### config.mk
export PLATFORM = ihp-sg13g2
export DESIGN_NAME = xillybus_loopback_fifo_flat
export DESIGN_NICKNAME = d
export VERILOG_FILES = /design/src/rtl/xillybus_loopback_fifo_if.sv /design/src/rtl/xillybus_loopback_fifo.sv /design/src/flat_wrapper.sv
export SDC_FILE = /design/constraint.sdc
export NUM_CORES = 1
export LEC_CHECK = 0
export BUFFER_PORTS_ARGS = -buffer_cell sg13g2_buf_2
export CELL_PAD_IN_SITES_DETAIL_PLACEMENT = 0
export CELL_PAD_IN_SITES_GLOBAL_PLACEMENT = 1
export CORE_ASPECT_RATIO = 0.8
export CORE_MARGIN = 20
export CORE_UTILIZATION = 40
export DETAILED_ROUTE_END_ITERATION = 10
export PLACE_DENSITY_LB_ADDON = 0.15
export SLEW_MARGIN = 20
export SYNTH_ARGS = -nofsm -noshare
export SYNTH_HDL_FRONTEND = slang
export SYNTH_SLANG_ARGS = --single-unit
### constraint.sdc
create_clock -name bus_clk_w -period 3 [get_ports bus_clk_w]
set_clock_uncertainty 0.05 [all_clocks]
set_input_delay 0.6 -clock bus_clk_w [delete_from_list [all_inputs] [get_ports bus_clk_w]]
set_output_delay 0.6 -clock bus_clk_w [all_outputs]
set_load 0.01 [all_outputs]
### src/rtl/xillybus_loopback_fifo_if.sv
// Core-side write/read stream signals of the Xillybus 32-bit loopback FIFO.
// master = the Xillybus core, slave = the FIFO.
interface xillybus_loopback_fifo_if;
  logic [31:0] user_w_write_32_data_w;
  logic        user_w_write_32_wren_w;
  logic        user_w_write_32_open_w;
  logic        user_w_write_32_full_w;
  logic        user_r_read_32_rden_w;
  logic        user_r_read_32_open_w;
  logic [31:0] user_r_read_32_data_w;
  logic        user_r_read_32_empty_w;
  logic        user_r_read_32_eof_w;

  modport master (
    output user_w_write_32_data_w, user_w_write_32_wren_w, user_w_write_32_open_w,
    output user_r_read_32_rden_w, user_r_read_32_open_w,
    input  user_w_write_32_full_w, user_r_read_32_data_w,
    input  user_r_read_32_empty_w, user_r_read_32_eof_w
  );

  modport slave (
    input  user_w_write_32_data_w, user_w_write_32_wren_w, user_w_write_32_open_w,
    input  user_r_read_32_rden_w, user_r_read_32_open_w,
    output user_w_write_32_full_w, user_r_read_32_data_w,
    output user_r_read_32_empty_w, user_r_read_32_eof_w
  );
endinterface

### src/rtl/xillybus_loopback_fifo.sv
// 32-bit loopback FIFO between Xillybus write and read streams, with
// registered read data, sticky error flags and an EOF tracker for write close.
module xillybus_loopback_fifo #(
  parameter int DEPTH_LOG2 = 4
) (
  input  logic                    bus_clk_w,
  input  logic                    trn_reset_n_w,
  xillybus_loopback_fifo_if.slave bus,
  output logic [DEPTH_LOG2:0]     fifo_level,
  output logic                    overflow_sticky,
  output logic                    underflow_sticky
);
  localparam int DEPTH = 1 << DEPTH_LOG2;
  localparam logic [DEPTH_LOG2:0] DEPTH_CNT = (DEPTH_LOG2+1)'(DEPTH);

  typedef enum logic {IDLE, EOF_PENDING} eof_state_e;

  logic [31:0]           mem_q [DEPTH];
  logic [DEPTH_LOG2-1:0] wptr_q, wptr_d, rptr_q, rptr_d;
  logic [DEPTH_LOG2:0]   count_q, count_d;
  logic [31:0]           rdata_q, rdata_d;
  logic                  ovf_q, ovf_d, unf_q, unf_d;
  logic                  wopen_q, wopen_d;
  eof_state_e            state_q, state_d;
  logic                  full, empty, wr_acc, rd_acc, flush;

  always_comb begin
    full    = (count_q == DEPTH_CNT);
    empty   = (count_q == '0);
    flush   = !bus.user_w_write_32_open_w && !bus.user_r_read_32_open_w;
    wr_acc  = bus.user_w_write_32_wren_w && !full && !flush;
    rd_acc  = bus.user_r_read_32_rden_w && !empty && !flush;

    wptr_d  = wptr_q;
    rptr_d  = rptr_q;
    count_d = count_q;
    rdata_d = rdata_q;
    ovf_d   = ovf_q | (bus.user_w_write_32_wren_w & full);
    unf_d   = unf_q | (bus.user_r_read_32_rden_w & empty);
    wopen_d = bus.user_w_write_32_open_w;
    state_d = state_q;

    if (flush) begin
      wptr_d  = '0;
      rptr_d  = '0;
      count_d = '0;
    end else begin
      if (wr_acc) wptr_d = wptr_q + 1'b1;
      if (rd_acc) begin
        rptr_d  = rptr_q + 1'b1;
        rdata_d = mem_q[rptr_q];
      end
      unique case ({wr_acc, rd_acc})
        2'b10:   count_d = count_q + 1'b1;
        2'b01:   count_d = count_q - 1'b1;
        default: count_d = count_q;
      endcase
    end

    // EOF is armed by a falling write-open edge while the reader is still attached.
    unique case (state_q)
      IDLE:
        if (wopen_q && !bus.user_w_write_32_open_w && bus.user_r_read_32_open_w)
          state_d = EOF_PENDING;
      EOF_PENDING:
        if (bus.user_w_write_32_open_w || !bus.user_r_read_32_open_w)
          state_d = IDLE;
      default: state_d = IDLE;
    endcase
  end

  always_ff @(posedge bus_clk_w) begin
    if (!trn_reset_n_w) begin
      wptr_q  <= '0;
      rptr_q  <= '0;
      count_q <= '0;
      rdata_q <= '0;
      ovf_q   <= 1'b0;
      unf_q   <= 1'b0;
      wopen_q <= 1'b0;
      state_q <= IDLE;
    end else begin
      wptr_q  <= wptr_d;
      rptr_q  <= rptr_d;
      count_q <= count_d;
      rdata_q <= rdata_d;
      ovf_q   <= ovf_d;
      unf_q   <= unf_d;
      wopen_q <= wopen_d;
      state_q <= state_d;
    end
  end

  // Storage has no reset; only the write is suppressed while reset is held.
  always_ff @(posedge bus_clk_w) begin
    if (trn_reset_n_w && wr_acc) mem_q[wptr_q] <= bus.user_w_write_32_data_w;
  end

  assign bus.user_w_write_32_full_w = full;
  assign bus.user_r_read_32_empty_w = empty;
  assign bus.user_r_read_32_data_w  = rdata_q;
  assign bus.user_r_read_32_eof_w   = (state_q == EOF_PENDING) && empty;
  assign fifo_level                 = count_q;
  assign overflow_sticky            = ovf_q;
  assign underflow_sticky           = unf_q;
endmodule

### src/flat_wrapper.sv
// flat-port wrapper written by rule: the top's interface ports become plain ports
module xillybus_loopback_fifo_flat 
#(
  parameter int DEPTH_LOG2 = 4
)
  (bus_clk_w, trn_reset_n_w, fifo_level, overflow_sticky, underflow_sticky, bus_user_w_write_32_data_w, bus_user_w_write_32_wren_w, bus_user_w_write_32_open_w, bus_user_r_read_32_rden_w, bus_user_r_read_32_open_w, bus_user_w_write_32_full_w, bus_user_r_read_32_data_w, bus_user_r_read_32_empty_w, bus_user_r_read_32_eof_w);
  xillybus_loopback_fifo_if bus_i ();
  input  logic bus_clk_w;
  input  logic trn_reset_n_w;
  output logic [DEPTH_LOG2:0] fifo_level;
  output logic overflow_sticky;
  output logic underflow_sticky;
  input wire logic [$bits(bus_i.user_w_write_32_data_w)-1:0] bus_user_w_write_32_data_w;
  input wire logic [$bits(bus_i.user_w_write_32_wren_w)-1:0] bus_user_w_write_32_wren_w;
  input wire logic [$bits(bus_i.user_w_write_32_open_w)-1:0] bus_user_w_write_32_open_w;
  input wire logic [$bits(bus_i.user_r_read_32_rden_w)-1:0] bus_user_r_read_32_rden_w;
  input wire logic [$bits(bus_i.user_r_read_32_open_w)-1:0] bus_user_r_read_32_open_w;
  output wire logic [$bits(bus_i.user_w_write_32_full_w)-1:0] bus_user_w_write_32_full_w;
  output wire logic [$bits(bus_i.user_r_read_32_data_w)-1:0] bus_user_r_read_32_data_w;
  output wire logic [$bits(bus_i.user_r_read_32_empty_w)-1:0] bus_user_r_read_32_empty_w;
  output wire logic [$bits(bus_i.user_r_read_32_eof_w)-1:0] bus_user_r_read_32_eof_w;
  assign bus_i.user_w_write_32_data_w = bus_user_w_write_32_data_w;
  assign bus_i.user_w_write_32_wren_w = bus_user_w_write_32_wren_w;
  assign bus_i.user_w_write_32_open_w = bus_user_w_write_32_open_w;
  assign bus_i.user_r_read_32_rden_w = bus_user_r_read_32_rden_w;
  assign bus_i.user_r_read_32_open_w = bus_user_r_read_32_open_w;
  assign bus_user_w_write_32_full_w = bus_i.user_w_write_32_full_w;
  assign bus_user_r_read_32_data_w = bus_i.user_r_read_32_data_w;
  assign bus_user_r_read_32_empty_w = bus_i.user_r_read_32_empty_w;
  assign bus_user_r_read_32_eof_w = bus_i.user_r_read_32_eof_w;
  xillybus_loopback_fifo #(.DEPTH_LOG2(DEPTH_LOG2)) u_core (.bus_clk_w(bus_clk_w), .trn_reset_n_w(trn_reset_n_w), .bus(bus_i), .fifo_level(fifo_level), .overflow_sticky(overflow_sticky), .underflow_sticky(underflow_sticky));
endmodule
==> implementation parameters, run 1 <==
Parameter                              Value

Run status
  Status ... finished with violations
  Violations in the final reports ... fanout limit

Critical path
  Library cell contributing the largest single delay on the critical path ... sg13g2_buf_1
  Critical path class ... flop to flop
  WP data required ... 3.16 ns
  CP top delay family ... simple AND/OR/NAND/NOR gates
  Setup crit end kind ... flop
  Startpoint kind of the worst setup timing path ... flop
  CP peak stage delay ... 0.39 ns
  Largest fanout on the critical path ... 8
  Cell Chain, Critical Path ... or4_2, o21ai_1, nor2_1, nand2_1, buf_1, mux2_1
  Number of buffers and inverters on the critical path ... 1
  Crit path DAT ... 2.32 ns

Timing
  Number of setup violations in the final report ... 0
  Maximum frequency from static timing analysis ... 0.465 GHz
  Summed negative setup slack over all endpoints ... 0 ns
  Max_slew headroom ... 79.9%
  Worst-margin pin slew ... 0.505 ns
  Hold slack final ... 0.228 ns
  Worst Slack Setup Final ... 0.849 ns
  Final critical-path share of the clock period ... 71.7%
  Max-slew violations ... 0
  Period minus WS final ... 2.15 ns
  RSZ-0062 raised after global routing ... false
  Final-report hold violation count ... 0
  Number of max-fanout violations in the final report ... 1

Placement
  Number of instances in the placed design ... 2333
  Final GP Congestion ... 0.465
  Post-DP HPWL ... 63.4 mm
  DP Area ... 0.0511 sq mm
  Setup WS pre-CTS ... 0.694 ns
  Port-buffer cells ... 79

Synthesis
  Netlist area before placement ... 0.0471 sq mm
  Share of synthesized area occupied by flip-flops and latches ... 58.4%
  Cells after Synth ... 1670
  Post-synthesis cell type count ... 31
  Flops & latches, synth ... 561
  Synth Flop Type ... sg13g2_dfrbpq_1
  Mean instance size in the synthesized netlist ... 28.2 sq um
  Number of synthesis warnings ... 1

Clocking
  H-tree depth reported by CTS ... 4
  Post-CTS Setup Inserts ... 0
  CTS Root Cell ... sg13g2_buf_16
  Number of buffers inserted during clock tree synthesis ... 88
  Skew-Pair Late Insertion Delay ... 0.34 ns
  Buffer depth of the longest clock path ... 3
  TritonCTS clock tree ... built
  Clock sink total ... 561
  Number of instances resized during post-cts repair ... 0
  Post-CTS Hold Buffers ... 0
  Clock input transition at the sequential cells of the worst setup and hold paths ... 0.02 ns

Global route
  Wire length of the first global-routing pass ... 129 mm
  Metal4 routing resource usage after global routing ... 0%
  Global route hottest layer ... Metal2
  Overall track demand over capacity in global routing ... 7.68%
  Metal3 Use GR ... 13.9%
  Total congestion overflow after global routing ... 0
  Antenna violations before repair ... 0
  Pin count of the biggest net entering global routing ... 17
  Fraction of Metal2 tracks used by global routing ... 17.0%
  Vias in the first global route ... 16100

Power
  LEAKAGE ... 4140 nW
  Power density over the cells ... 342 mW/mm^2
  Largest vdd supply drop ... 8620 uV
  Total power of the final layout ... 19.0 mW

Drt
  Drt total wl ... 86.6 mm
  Post-route DRC ... 0
  Number of detailed-routing iterations run before antenna repair ... 4
  Vias ... 14200
  Post-DR wirelength/cell ... 35.6 microns
  Vias/cell ... 5.84
  DRT iter0 DRCs ... 423
  Antenna violation net count after detailed routing ... 0

Run
  Number of max-cap violations ... 0

Floorplanning
  Die boundary width ... 424 microns
  Floorplan die area ... 0.147 sq mm
  Die H ... 347 microns
  Ports ... 80
  Number of core rows ... 80
  Core Box Area ... 0.116 sq mm
  Count of inserted tapcells ... 0
  Initial Utilization ... 40.6%

Finish
  Share of cells above drive strength 1 ... 8.55%
  Area growth from synthesis to layout ... 18.1%
  Utilization of the core after routing ... 48.0%
  Fin nets ... 2461
  Number of antenna diodes ... 0
  Post-layout instance area ... 0.0556 sq mm
  Count of non-filler cells in the finished layout ... 2432

Worst hold path
  Hold Path Class ... flop to flop
-- synth_stat cells (all sizes together), types with 3 or more instances --
library cell    n  area (sq um)
xnor2           7           102
o21ai           6          54.4
dfrbpq        561         27500
nor3            4          36.3
inv             7          38.1
xor2            3          43.5
buf           198          2410
a21oi           7          68.9
nand3           5          45.4
and2            5          45.4
nand2          83           602
mux2          579         10500
a22oi          33           358
mux4          128          4880
nor2           26           189
-- path summary, 6_finish.rpt --
check | from | cells after the start | slack (ns) | to
hold / removal | u_core.bus.user_r_read_32_data_w[24]$_SDFFE_PN0P_ | 2 | 0.23 | u_core.bus.user_r_read_32_data_w[24]$_SDFFE_PN0P_
hold reg to reg | u_core.bus.user_r_read_32_data_w[24]$_SDFFE_PN0P_ | 2 | 0.23 | u_core.bus.user_r_read_32_data_w[24]$_SDFFE_PN0P_
setup reg to reg | u_core.fifo_level[1]$_SDFFE_PP0P_ | 6 | 0.85 | u_core.mem_q[6][18]$_DFFE_PP_
setup / recovery | u_core.fifo_level[1]$_SDFFE_PP0P_ | 6 | 0.85 | u_core.mem_q[6][18]$_DFFE_PP_
-- metal layers --
| layer | up-vias | part of all wire (%) | wire (microns) |
|---|---|---|---|
| Metal1 | 7599 | - | - |
| Metal2 | 6524 | 50 | 43100 |
| Metal3 | 84 | 49 | 42900 |
| Metal4 | 2 | 0.68 | 590 |
| Metal5 | - | 0.010 | 9 |
-- sequential cells by signal (all words and copies together) (netlist names) --
signal and count:
u_core.wptr_q 4, u_core.overflow_sticky 1, u_core.bus.user_r_read_32_data_w 32, u_core.wopen_q 1, u_core.rptr_q 4, u_core.state_q 1
u_core.underflow_sticky 1, u_core.fifo_level 5, u_core.mem_q 512
-- cells in the final DEF (no fill, tap or decap), types with 2 or more instances in the layout --
cell type	instances
sg13g2_mux2_1	579
sg13g2_dfrbpq_1	561
sg13g2_tiehi	561
sg13g2_buf_1	195
sg13g2_mux4_1	128
sg13g2_buf_2	100
sg13g2_buf_16	98
sg13g2_nand2_1	83
sg13g2_a22oi_1	33
sg13g2_nor2_1	26
sg13g2_inv_1	8
sg13g2_xnor2_1	7
sg13g2_o21ai_1	6
sg13g2_a21oi_1	6
sg13g2_buf_4	6
sg13g2_and2_1	5
sg13g2_nand3_1	5
sg13g2_nor3_1	4
sg13g2_xor2_1	3
sg13g2_nand3b_1	2
sg13g2_nor4_2	2
sg13g2_or2_1	2
sg13g2_nand4_1	2
sg13g2_nand2b_1	2
sg13g2_or3_1	2
sg13g2_nor2b_1	2
-- final cells by class --
cell class                 instances  area, sq um
fill                            6212        60200
sequential                       561        27500
multi-input combinational        903        17100
clock buffer                      98         4450
tie                              561         4070
timing repair buffer             301         2410
inverter                           7         38.1
clock inverter                     1         5.44
-- worst register-to-register path, stage delays in order, from the launching register on --
cell and delay (ns):
sg13g2_dfrbpq_1 0.25, sg13g2_or4_2 0.32, sg13g2_o21ai_1 0.28, sg13g2_nor2_1 0.16, sg13g2_nand2_1 0.32, sg13g2_buf_1 0.39
sg13g2_mux2_1 0.24
-- cell families after synthesis --
kind of cell	after synthesis	synth area share, %
DFF	561	58.4
muxes	707	32.7
AOI/OAI and AO/OA	47	1.05
xor gates and xnor gates	10	0.308
and+or+nand+nor	139	2.38
buffers and inverters	205	5.20
other	1	0.0154
-- report_power, final --
group          switching, mW  internal (mW)
sequential             0.162           10.7
combinational          0.437          0.603
clock                   2.34           4.74
total                   2.94           16.1
Power figures use the tool's default switching activity.
==> run 2: changes to the inputs <==
--- a/config.mk
+++ b/config.mk
@@ -5,6 +5,7 @@
 export SDC_FILE = /design/constraint.sdc
 export NUM_CORES = 1
 export LEC_CHECK = 0
+export ABC_AREA = 1
 export BUFFER_PORTS_ARGS = -buffer_cell sg13g2_buf_2
 export CELL_PAD_IN_SITES_DETAIL_PLACEMENT = 0
 export CELL_PAD_IN_SITES_GLOBAL_PLACEMENT = 1
==> constraint.sdc (replaced) <==
create_clock -name bus_clk_w -period 1.8 [get_ports bus_clk_w]
set_clock_uncertainty 0.05 [all_clocks]
set_input_delay 0.36 -clock bus_clk_w [delete_from_list [all_inputs] [get_ports bus_clk_w]]
set_output_delay 0.36 -clock bus_clk_w [all_outputs]
set_load 0.01 [all_outputs]
==> implementation parameters, run 2 <==
Parameter                              Value

Critical path
  Library cell contributing the largest single delay on the critical path ... sg13g2_dfrbpq_1
  Setup crit end kind ... flop
  Largest fanout on the critical path ... 8 (unchanged)
  WP data required ... 1.96 ns (-1.20 ns)
  Critical path class ... flop to flop
  Reg-to-reg critical path endpoint ... u_core.mem_q[3][19]$_DFFE_PP_
  Reg-to-reg startpoint ... u_core.fifo_level[2]$_SDFFE_PP0P_
  Crit path DAT ... 1.81 ns (-0.51 ns)
  Startpoint kind of the worst setup timing path ... flop
  Reg-to-reg setup timing slack ... 0.15 ns (-0.70 ns)
  Cell Chain, Critical Path ... nor2_2, nand3_1, nand2_2, inv_4, nand2_2, nor2_2, nand2_2, nor2_2, nand2_2, buf_4, buf_2, o21ai_1
  CP peak stage delay ... 0.23 ns (-0.16 ns)
  Worst Reg2Reg Path Length in Cells ... 12 (+6)
  Cell repeated most along the worst path ... sg13g2_nand2_2

Global route
  Antenna violations before repair ... 1 (+1)
  Total congestion overflow after global routing ... 0 (unchanged)
  Overall track demand over capacity in global routing ... 9.76% (+2.1 points)
  Vias in the first global route ... 22600 (+41%)
  Pin count of the biggest net entering global routing ... 17 (unchanged)
  Wire length of the first global-routing pass ... 169 mm (+31%)

Clocking
  Skew-Pair Late Insertion Delay ... 0.34 ns (about the same)
  H-tree depth reported by CTS ... 4 (unchanged)
  Buffer depth of the longest clock path ... 3 (unchanged)
  Number of buffers inserted during clock tree synthesis ... 88 (unchanged)
  CTS Root Cell ... sg13g2_buf_16
  Clock input transition at the sequential cells of the worst setup and hold paths ... 0.02 ns (about the same)
  TritonCTS clock tree ... built
  Clock sink total ... 561 (unchanged)

Drt
  DRT iter0 DRCs ... 991 (+130%)
  Post-route DRC ... 0 (unchanged)
  Vias ... 21500 (+51%)
  Antenna violation net count after detailed routing ... 0 (unchanged)
  Vias/cell ... 5.72 (-2.1%)
  Drt total wl ... 114 mm (+32%)
  Number of detailed-routing iterations run before antenna repair ... 5 (+1)
  Post-DR wirelength/cell ... 30.5 microns (-14%)

Floorplanning
  Ports ... 80 (unchanged)
  Count of inserted tapcells ... 0 (unchanged)
  Initial Utilization ... 40.8% (+0.17 points)
  Floorplan die area ... 0.151 sq mm (+3.1%)
  Die boundary width ... 430 microns (+1.6%)
  Number of core rows ... 81 (+1.3%)
  Core Box Area ... 0.119 sq mm (+3.0%)
  Die H ... 352 microns (+1.5%)

Placement
  Number of instances in the placed design ... 3654 (+57%)
  Setup WS pre-CTS ... 0.0274 ns (-0.667 ns)
  Port-buffer cells ... 79 (unchanged)
  Final GP Congestion ... 0.479 (+3.0%)
  Post-DP HPWL ... 88.2 mm (+39%)
  DP Area ... 0.0544 sq mm (+6.3%)

Power
  Total power of the final layout ... 31.9 mW (+68%)
  LEAKAGE ... 4080 nW (-1.6%)
  Power density over the cells ... 542 mW/mm^2 (+58%)
  Largest vdd supply drop ... 24000 uV (+180%)

Run status
  Status ... finished with violations
  Violations in the final reports ... fanout limit

Finish
  Utilization of the core after routing ... 49.3% (+1.3 points)
  Commonest cells after routing, fill and taps aside ... 597 x sg13g2_o21ai_1, 561 x sg13g2_tiehi, 560 x sg13g2_dfrbpq_1
  Fin nets ... 3783 (+54%)
  Share of cells above drive strength 1 ... 14.0% (+5.4 points)
  Most common cell after layout, fill and taps aside ... sg13g2_o21ai_1
  Largest Register ... u_core.mem_q
  Register area ... 0.0275 sq mm (about the same)
  Largest register FFs ... 512 (unchanged)
  Number of antenna diodes ... 0 (unchanged)
  Multi-input gate area in the final layout ... 0.0172 sq mm (about the same)
  Post-layout instance area ... 0.0589 sq mm (+5.9%)
  Fillers ... 7033 (+13%)
  Count of non-filler cells in the finished layout ... 3754 (+54%)
  Area growth from synthesis to layout ... 20.9%

Synthesis
  Cell type contributing the most total cell area after synthesis ... sg13g2_dfrbpq_1
  Synth Flop Type ... sg13g2_dfrbpq_1
  Most instantiated cells after synthesis ... 597 x sg13g2_o21ai_1, 561 x sg13g2_dfrbpq_1, 495 x sg13g2_nand2_1, 217 x sg13g2_nand3_1, 182 x sg13g2_nand2b_1
  Most instantiated library cell after synthesis ... sg13g2_o21ai_1
  Synth area leaders ... sg13g2_dfrbpq_1 56%, sg13g2_o21ai_1 11%, sg13g2_nand2_1 7.4%
  Share of synthesized area occupied by flip-flops and latches ... 56.4% (-2.0 points)
  Flops & latches, synth ... 561 (unchanged)
  Netlist area before placement ... 0.0487 sq mm (+3.5%)
  Post-synthesis cell type count ... 30 (-3.2%)
  Fraction of synthesized cell area taken by the top area cell type ... 56.4% (-2.0 points)
  Cells after Synth ... 2815 (+69%)
  Mean instance size in the synthesized netlist ... 17.3 sq um (-39%)
  Number of synthesis warnings ... 1 (unchanged)

Timing
  Number of setup violations in the final report ... 0 (unchanged)
  Worst Slack Setup Final ... 0.151 ns (-0.698 ns)
  Worst-margin pin slew ... 0.460 ns (-0.0445 ns)
  Maximum frequency from static timing analysis ... 0.606 GHz (+30%)
  Summed negative setup slack over all endpoints ... 0 ns (unchanged)
  Final critical-path share of the clock period ... 91.6% (+20 points)
  Max_slew headroom ... 81.6% (+1.8 points)
  RSZ-0062 raised after global routing ... false
  Number of max-fanout violations in the final report ... 1 (unchanged)
  Max-slew violations ... 0 (unchanged)
  Period minus WS final ... 1.65 ns (-0.502 ns)
  Final-report hold violation count ... 0 (unchanged)
  Hold slack final ... 0.112 ns (-0.116 ns)

Worst hold path
  Hold Path Class ... input port to flop
  Destination of the worst hold path ... u_core.state_q$_SDFF_PN0_
  Cell count of the worst hold path ... 2 (unchanged)
  Hold wc startpoint ... bus_user_w_write_32_open_w

Run
  Number of max-cap violations ... 0 (unchanged)
## run 2: changes by cell type after synthesis, moves of 77 or more
cell and delta:
sg13g2_nand2b_1 +180, sg13g2_mux4_1 -128, sg13g2_buf_4 +77, sg13g2_mux2_1 -578
sg13g2_nand3_1 +212, sg13g2_a21oi_1 +135, sg13g2_nand2_1 +412, sg13g2_nand2_2 +122
sg13g2_o21ai_1 +591
## run 2: worst max path at each step
stage	from	to	slack, ns	cells after the start
after floorplan	u_core.fifo_level[0]$_SDFFE_PP0P_	u_core.mem_q[11][31]$_DFFE_PP_	0.42	13
after global placement	bus_user_r_read_32_open_w	u_core.mem_q[8][2]$_DFFE_PP_	0.07	12
after detailed placement	bus_user_r_read_32_open_w	u_core.mem_q[7][8]$_DFFE_PP_	0.03	11
after CTS	u_core.rptr_q[0]$_SDFFE_PP0P_	u_core.bus.user_r_read_32_data_w[23]$_SDFFE_PN0P_	0.06	11
after global routing	u_core.fifo_level[2]$_SDFFE_PP0P_	u_core.mem_q[11][14]$_DFFE_PP_	0.0002	12
final	u_core.fifo_level[2]$_SDFFE_PP0P_	u_core.mem_q[3][19]$_DFFE_PP_	0.15	12
## run 2: final cells by class
cell class,instances,share of cell area (%)
tie cells,561,6.91
inverters,66,0.635
repair buffers,534,9.07
flip-flops and latches,561,46.7
clock buffers,98,7.55
clock inverters,1,0.00924
multi-input cells,1933,29.1
## run 2: critical path: cells and delay by family, from the launching register on
| kind | cells | cell delay [ns] |
|---|---|---|
| compound gates | 1 | 0.10 |
| buf+inv | 3 | 0.35 |
| flops | 1 | 0.23 |
| simple gates | 8 | 0.78 |
## run 2: cells by family after synthesis
kind of cell / Yosys count / synth area share (%)
and+or+nand+nor: 1109 / 19.2
xor gates and xnor gates: 2 / 0.0596
buffers and inverters: 320 / 8.37
DFF: 561 / 56.4
muxes: 1 / 0.0372
other: 1 / 0.0149
AOI/OAI and AO/OA: 821 / 16.0
## run 2: repair_timing
item                       in CTS  in global routing
gates resized for setup         0                  7
hold buffers                    0                  0
setup endpoints to repair       0                 58
setup buffers                   0                  1
## run 2: power by group
group          switching (mW)  internal, mW
clock                    3.98          7.90
combinational            1.25         0.783
sequential              0.231          17.8
total                    5.47          26.4
## run 2: metal layers
layer / routed length [microns] / global-route usage [%]
Metal4: 1470 / 0.0250
Metal5: 0 / 0
Metal3: 58900 / 18.4
Metal2: 54000 / 20.8
==> run 3: changes to the inputs <==
--- a/config.mk
+++ b/config.mk
@@ -11,7 +11,7 @@
 export CELL_PAD_IN_SITES_GLOBAL_PLACEMENT = 1
 export CORE_ASPECT_RATIO = 0.8
 export CORE_MARGIN = 20
-export CORE_UTILIZATION = 40
+export CORE_UTILIZATION = 45
 export DETAILED_ROUTE_END_ITERATION = 10
 export PLACE_DENSITY_LB_ADDON = 0.15
 export SLEW_MARGIN = 20
==> implementation parameters, run 3 (synthesis gave the netlist of run 2 again) <==
Parameter                              Value

Placement
  Final GP Congestion ... 0.483 (+0.81%)
  Post-DP HPWL ... 86.5 mm (-1.9%)
  Number of instances in the placed design ... 3656 (+0.055%)
  DP Area ... 0.0540 sq mm (-0.69%)
  Setup WS pre-CTS ... -0.0650 ns (-0.0924 ns)
  Port-buffer cells ... 79 (unchanged)

Finish
  Post-layout instance area ... 0.0585 sq mm (-0.58%)
  Most common cell after layout, fill and taps aside ... sg13g2_o21ai_1
  Multi-input gate area in the final layout ... 0.0172 sq mm (unchanged)
  Commonest cells after routing, fill and taps aside ... 597 x sg13g2_o21ai_1, 561 x sg13g2_tiehi, 558 x sg13g2_dfrbpq_1
  Largest Register ... u_core.mem_q
  Share of cells above drive strength 1 ... 13.3% (-0.67 points)
  Area growth from synthesis to layout ... 20.2%
  Largest register FFs ... 512 (unchanged)
  Number of antenna diodes ... 0 (unchanged)
  Fin nets ... 3784 (+0.026%)
  Register area ... 0.0275 sq mm (about the same)
  Count of non-filler cells in the finished layout ... 3755 (+0.027%)
  Fillers ... 5908 (-16%)

Floorplanning
  Floorplan die area ... 0.136 sq mm (-10%)
  Die boundary width ... 408 microns (-5.2%)
  Number of core rows ... 77 (-4.9%)
  Core Box Area ... 0.107 sq mm (-10%)
  Initial Utilization ... 45.5% (+4.7 points)
  Count of inserted tapcells ... 0 (unchanged)
  Ports ... 80 (unchanged)
  Die H ... 334 microns (-5.1%)

Critical path
  Reg-to-reg critical path endpoint ... u_core.bus.user_r_read_32_data_w[20]$_SDFFE_PN0P_
  Reg-to-reg setup timing slack ... 0.15 ns (about the same)
  Largest fanout on the critical path ... 8 (unchanged)
  WP data required ... 1.96 ns (about the same)
  Critical path class ... flop to flop
  Crit path DAT ... 1.81 ns (about the same)
  Worst Reg2Reg Path Length in Cells ... 11 (-1)
  Cell Chain, Critical Path ... buf_2, buf_2, buf_2, nand2b_1, nand3_1, nand3_1, nand3_1, a21oi_1, buf_1, a21oi_1, nor2_1
  Library cell contributing the largest single delay on the critical path ... sg13g2_dfrbpq_2
  Startpoint kind of the worst setup timing path ... flop
  Setup crit end kind ... flop
  Reg-to-reg startpoint ... u_core.rptr_q[0]$_SDFFE_PP0P_
  CP peak stage delay ... 0.26 ns (+0.03 ns)

Global route
  Wire length of the first global-routing pass ... 168 mm (-0.52%)
  Antenna violations before repair ... 0 (-1)
  Pin count of the biggest net entering global routing ... 17 (unchanged)
  Vias in the first global route ... 22600 (-0.084%)
  Total congestion overflow after global routing ... 0 (unchanged)
  Overall track demand over capacity in global routing ... 10.7% (+0.97 points)

Run status
  Status ... finished with violations
  Violations in the final reports ... fanout limit

Timing
  RSZ-0062 raised after global routing ... true
  Number of setup violations in the final report ... 0 (unchanged)
  Number of max-fanout violations in the final report ... 1 (unchanged)
  Max-slew violations ... 0 (unchanged)
  Final critical-path share of the clock period ... 91.4% (-0.16 points)
  Max_slew headroom ... 85.8% (+4.1 points)
  Final-report hold violation count ... 0 (unchanged)
  Worst Slack Setup Final ... 0.154 ns (+0.00288 ns)
  Maximum frequency from static timing analysis ... 0.608 GHz (+0.18%)
  Worst-margin pin slew ... 0.357 ns (-0.104 ns)
  Period minus WS final ... 1.65 ns (-0.00288 ns)

Clocking
  Number of buffers inserted during clock tree synthesis ... 88 (unchanged)
  H-tree depth reported by CTS ... 4 (unchanged)
  Clock input transition at the sequential cells of the worst setup and hold paths ... 0.02 ns (about the same)
  CTS Root Cell ... sg13g2_buf_16
  Buffer depth of the longest clock path ... 3 (unchanged)
  Skew-Pair Late Insertion Delay ... 0.34 ns (about the same)
  Clock sink total ... 561 (unchanged)
  TritonCTS clock tree ... built
  Post-CTS Hold Buffers ... 0 (unchanged)

Drt
  Post-DR wirelength/cell ... 30.1 microns (-1.1%)
  Metal4 wire length ... 2.06 mm (+41%)
  Post-route DRC ... 0 (unchanged)
  Antenna violation net count after detailed routing ... 0 (unchanged)
  DRT Metal2 WL ... 53.9 mm (about the same)
  Number of detailed-routing iterations run before antenna repair ... 5 (unchanged)
  DRT iter0 DRCs ... 938 (-5.3%)
  Vias/cell ... 5.80 (+1.4%)
  Routed wire length on Metal3 ... 57.1 mm (-3.1%)
  Vias ... 21800 (+1.4%)
  Drt total wl ... 113 mm (-1.1%)

Power
  Relative contribution of the clock network to total power ... 37.1% (about the same)
  Proportion of power drawn by flip-flops and latches ... 56.3% (about the same)
  Net switching power figure ... 5.47 mW (about the same)
  Largest vdd supply drop ... 11700 uV (-51%)
  Portion of total power attributed to combinational logic ... 6.6% (+0.2 points)
  Total power of the final layout ... 31.9 mW (about the same)
  Power density over the cells ... 546 mW/mm^2 (+0.67%)
  Internal power ... 26.5 mW (+0.12%)
  Switching share of power ... 17.1% (-0.018 points)
  LEAKAGE ... 3360 nW (-18%)

Run
  Number of max-cap violations ... 0 (unchanged)

Worst hold path
  Hold Path Class ... input port to flop
  Cell count of the worst hold path ... 2 (unchanged)
  Hold wc startpoint ... bus_user_w_write_32_open_w
  Destination of the worst hold path ... u_core.state_q$_SDFF_PN0_
-- run 3: changes by cell type in the layout (fill, tap and decap cells not counted) --
cell	change
sg13g2_buf_4	-10
sg13g2_buf_1	+28
sg13g2_dfrbpq_1	-2
sg13g2_buf_8	-17
sg13g2_dfrbpq_2	+2
-- run 3: worst max-delay path, delay by kind of cell, from the launching register on --
kind                   cells  cell delay (ns)
AOI/OAI and AO/OA          2             0.18
buffers and inverters      4             0.69
DFF                        1             0.26
and+or+nand+nor            5             0.32
-- run 3: cell type report --
| cell class | instances | share of cell area [%] |
|---|---|---|
| Tie cell | 561 | 6.95 |
| Inverter | 66 | 0.638 |
| Multi-Input combinational cell | 1933 | 29.3 |
| Sequential cell | 561 | 47.0 |
| Timing Repair Buffer | 535 | 8.54 |
| Clock inverter | 1 | 0.00930 |
| Clock buffer | 98 | 7.59 |
-- run 3: how the worst max path moves through the flow --
| stage | from | end | slack [ns] | cells past startpoint |
|---|---|---|---|---|
| finish | u_core.rptr_q[0]$_SDFFE_PP0P_ | u_core.bus.user_r_read_32_data_w[20]$_SDFFE_PN0P_ | 0.15 | 11 |
| global route | u_core.fifo_level[1]$_SDFFE_PP0P_ | u_core.mem_q[7][30]$_DFFE_PP_ | -0.0002 | 12 |
| CTS | u_core.rptr_q[1]$_SDFFE_PP0P_ | u_core.bus.user_r_read_32_data_w[20]$_SDFFE_PN0P_ | 0.01 | 11 |
| detailed placement | bus_user_r_read_32_open_w | u_core.mem_q[1][22]$_DFFE_PP_ | -0.06 | 12 |
| global placement | bus_user_r_read_32_open_w | u_core.mem_q[10][22]$_DFFE_PP_ | -0.004 | 11 |
| floorplan | u_core.fifo_level[0]$_SDFFE_PP0P_ | u_core.mem_q[11][31]$_DFFE_PP_ | 0.42 | 13 |
-- run 3: timing repair --
action | 4_1_cts | 5_1_grt
setup buffers | 0 | 0
endpoints found under the setup margin | 2 | 91
resized for setup | 1 | 26
pin swaps | 0 | 2
cloned | 0 | 0
-- run 3: per-layer routing --
| metal | vias to the layer above | part of all wire, % | global-route usage (%) |
|---|---|---|---|
| Metal2 | 10100 | 48 | 23.3 |
| Metal5 | - | 0.051 | 0 |
| Metal3 | 383 | 50 | 19.8 |
| Metal1 | 11300 | - | - |
| Metal4 | 6 | 1.8 | 0.0123 |
-- run 3: power groups by stage --
stage / combinational [mW] / sequential (mW) / clock, mW
floorplan: 1.27 / 18.1 / 0
global placement: 2.04 / 18.1 / 0
detailed placement: 2.07 / 18.1 / 0
CTS: 2.08 / 18.0 / 11.9
global route: 2.36 / 18.0 / 12.4
finish: 2.09 / 18.0 / 11.9
-- run 3: through the flow --
stage / util [%] / TNS (ns) / hold slack, ns
final: 54.7 / 0 / 0.115
after detailed placement: 50.5 / -0.781 / 0.226
after global placement: 50.5 / -0.00403 / 0.220
after global routing: 54.7 / -0.000153 / 0.0503
after floorplan: - / 0 / 0.215
after CTS: 54.6 / 0 / 0.0426
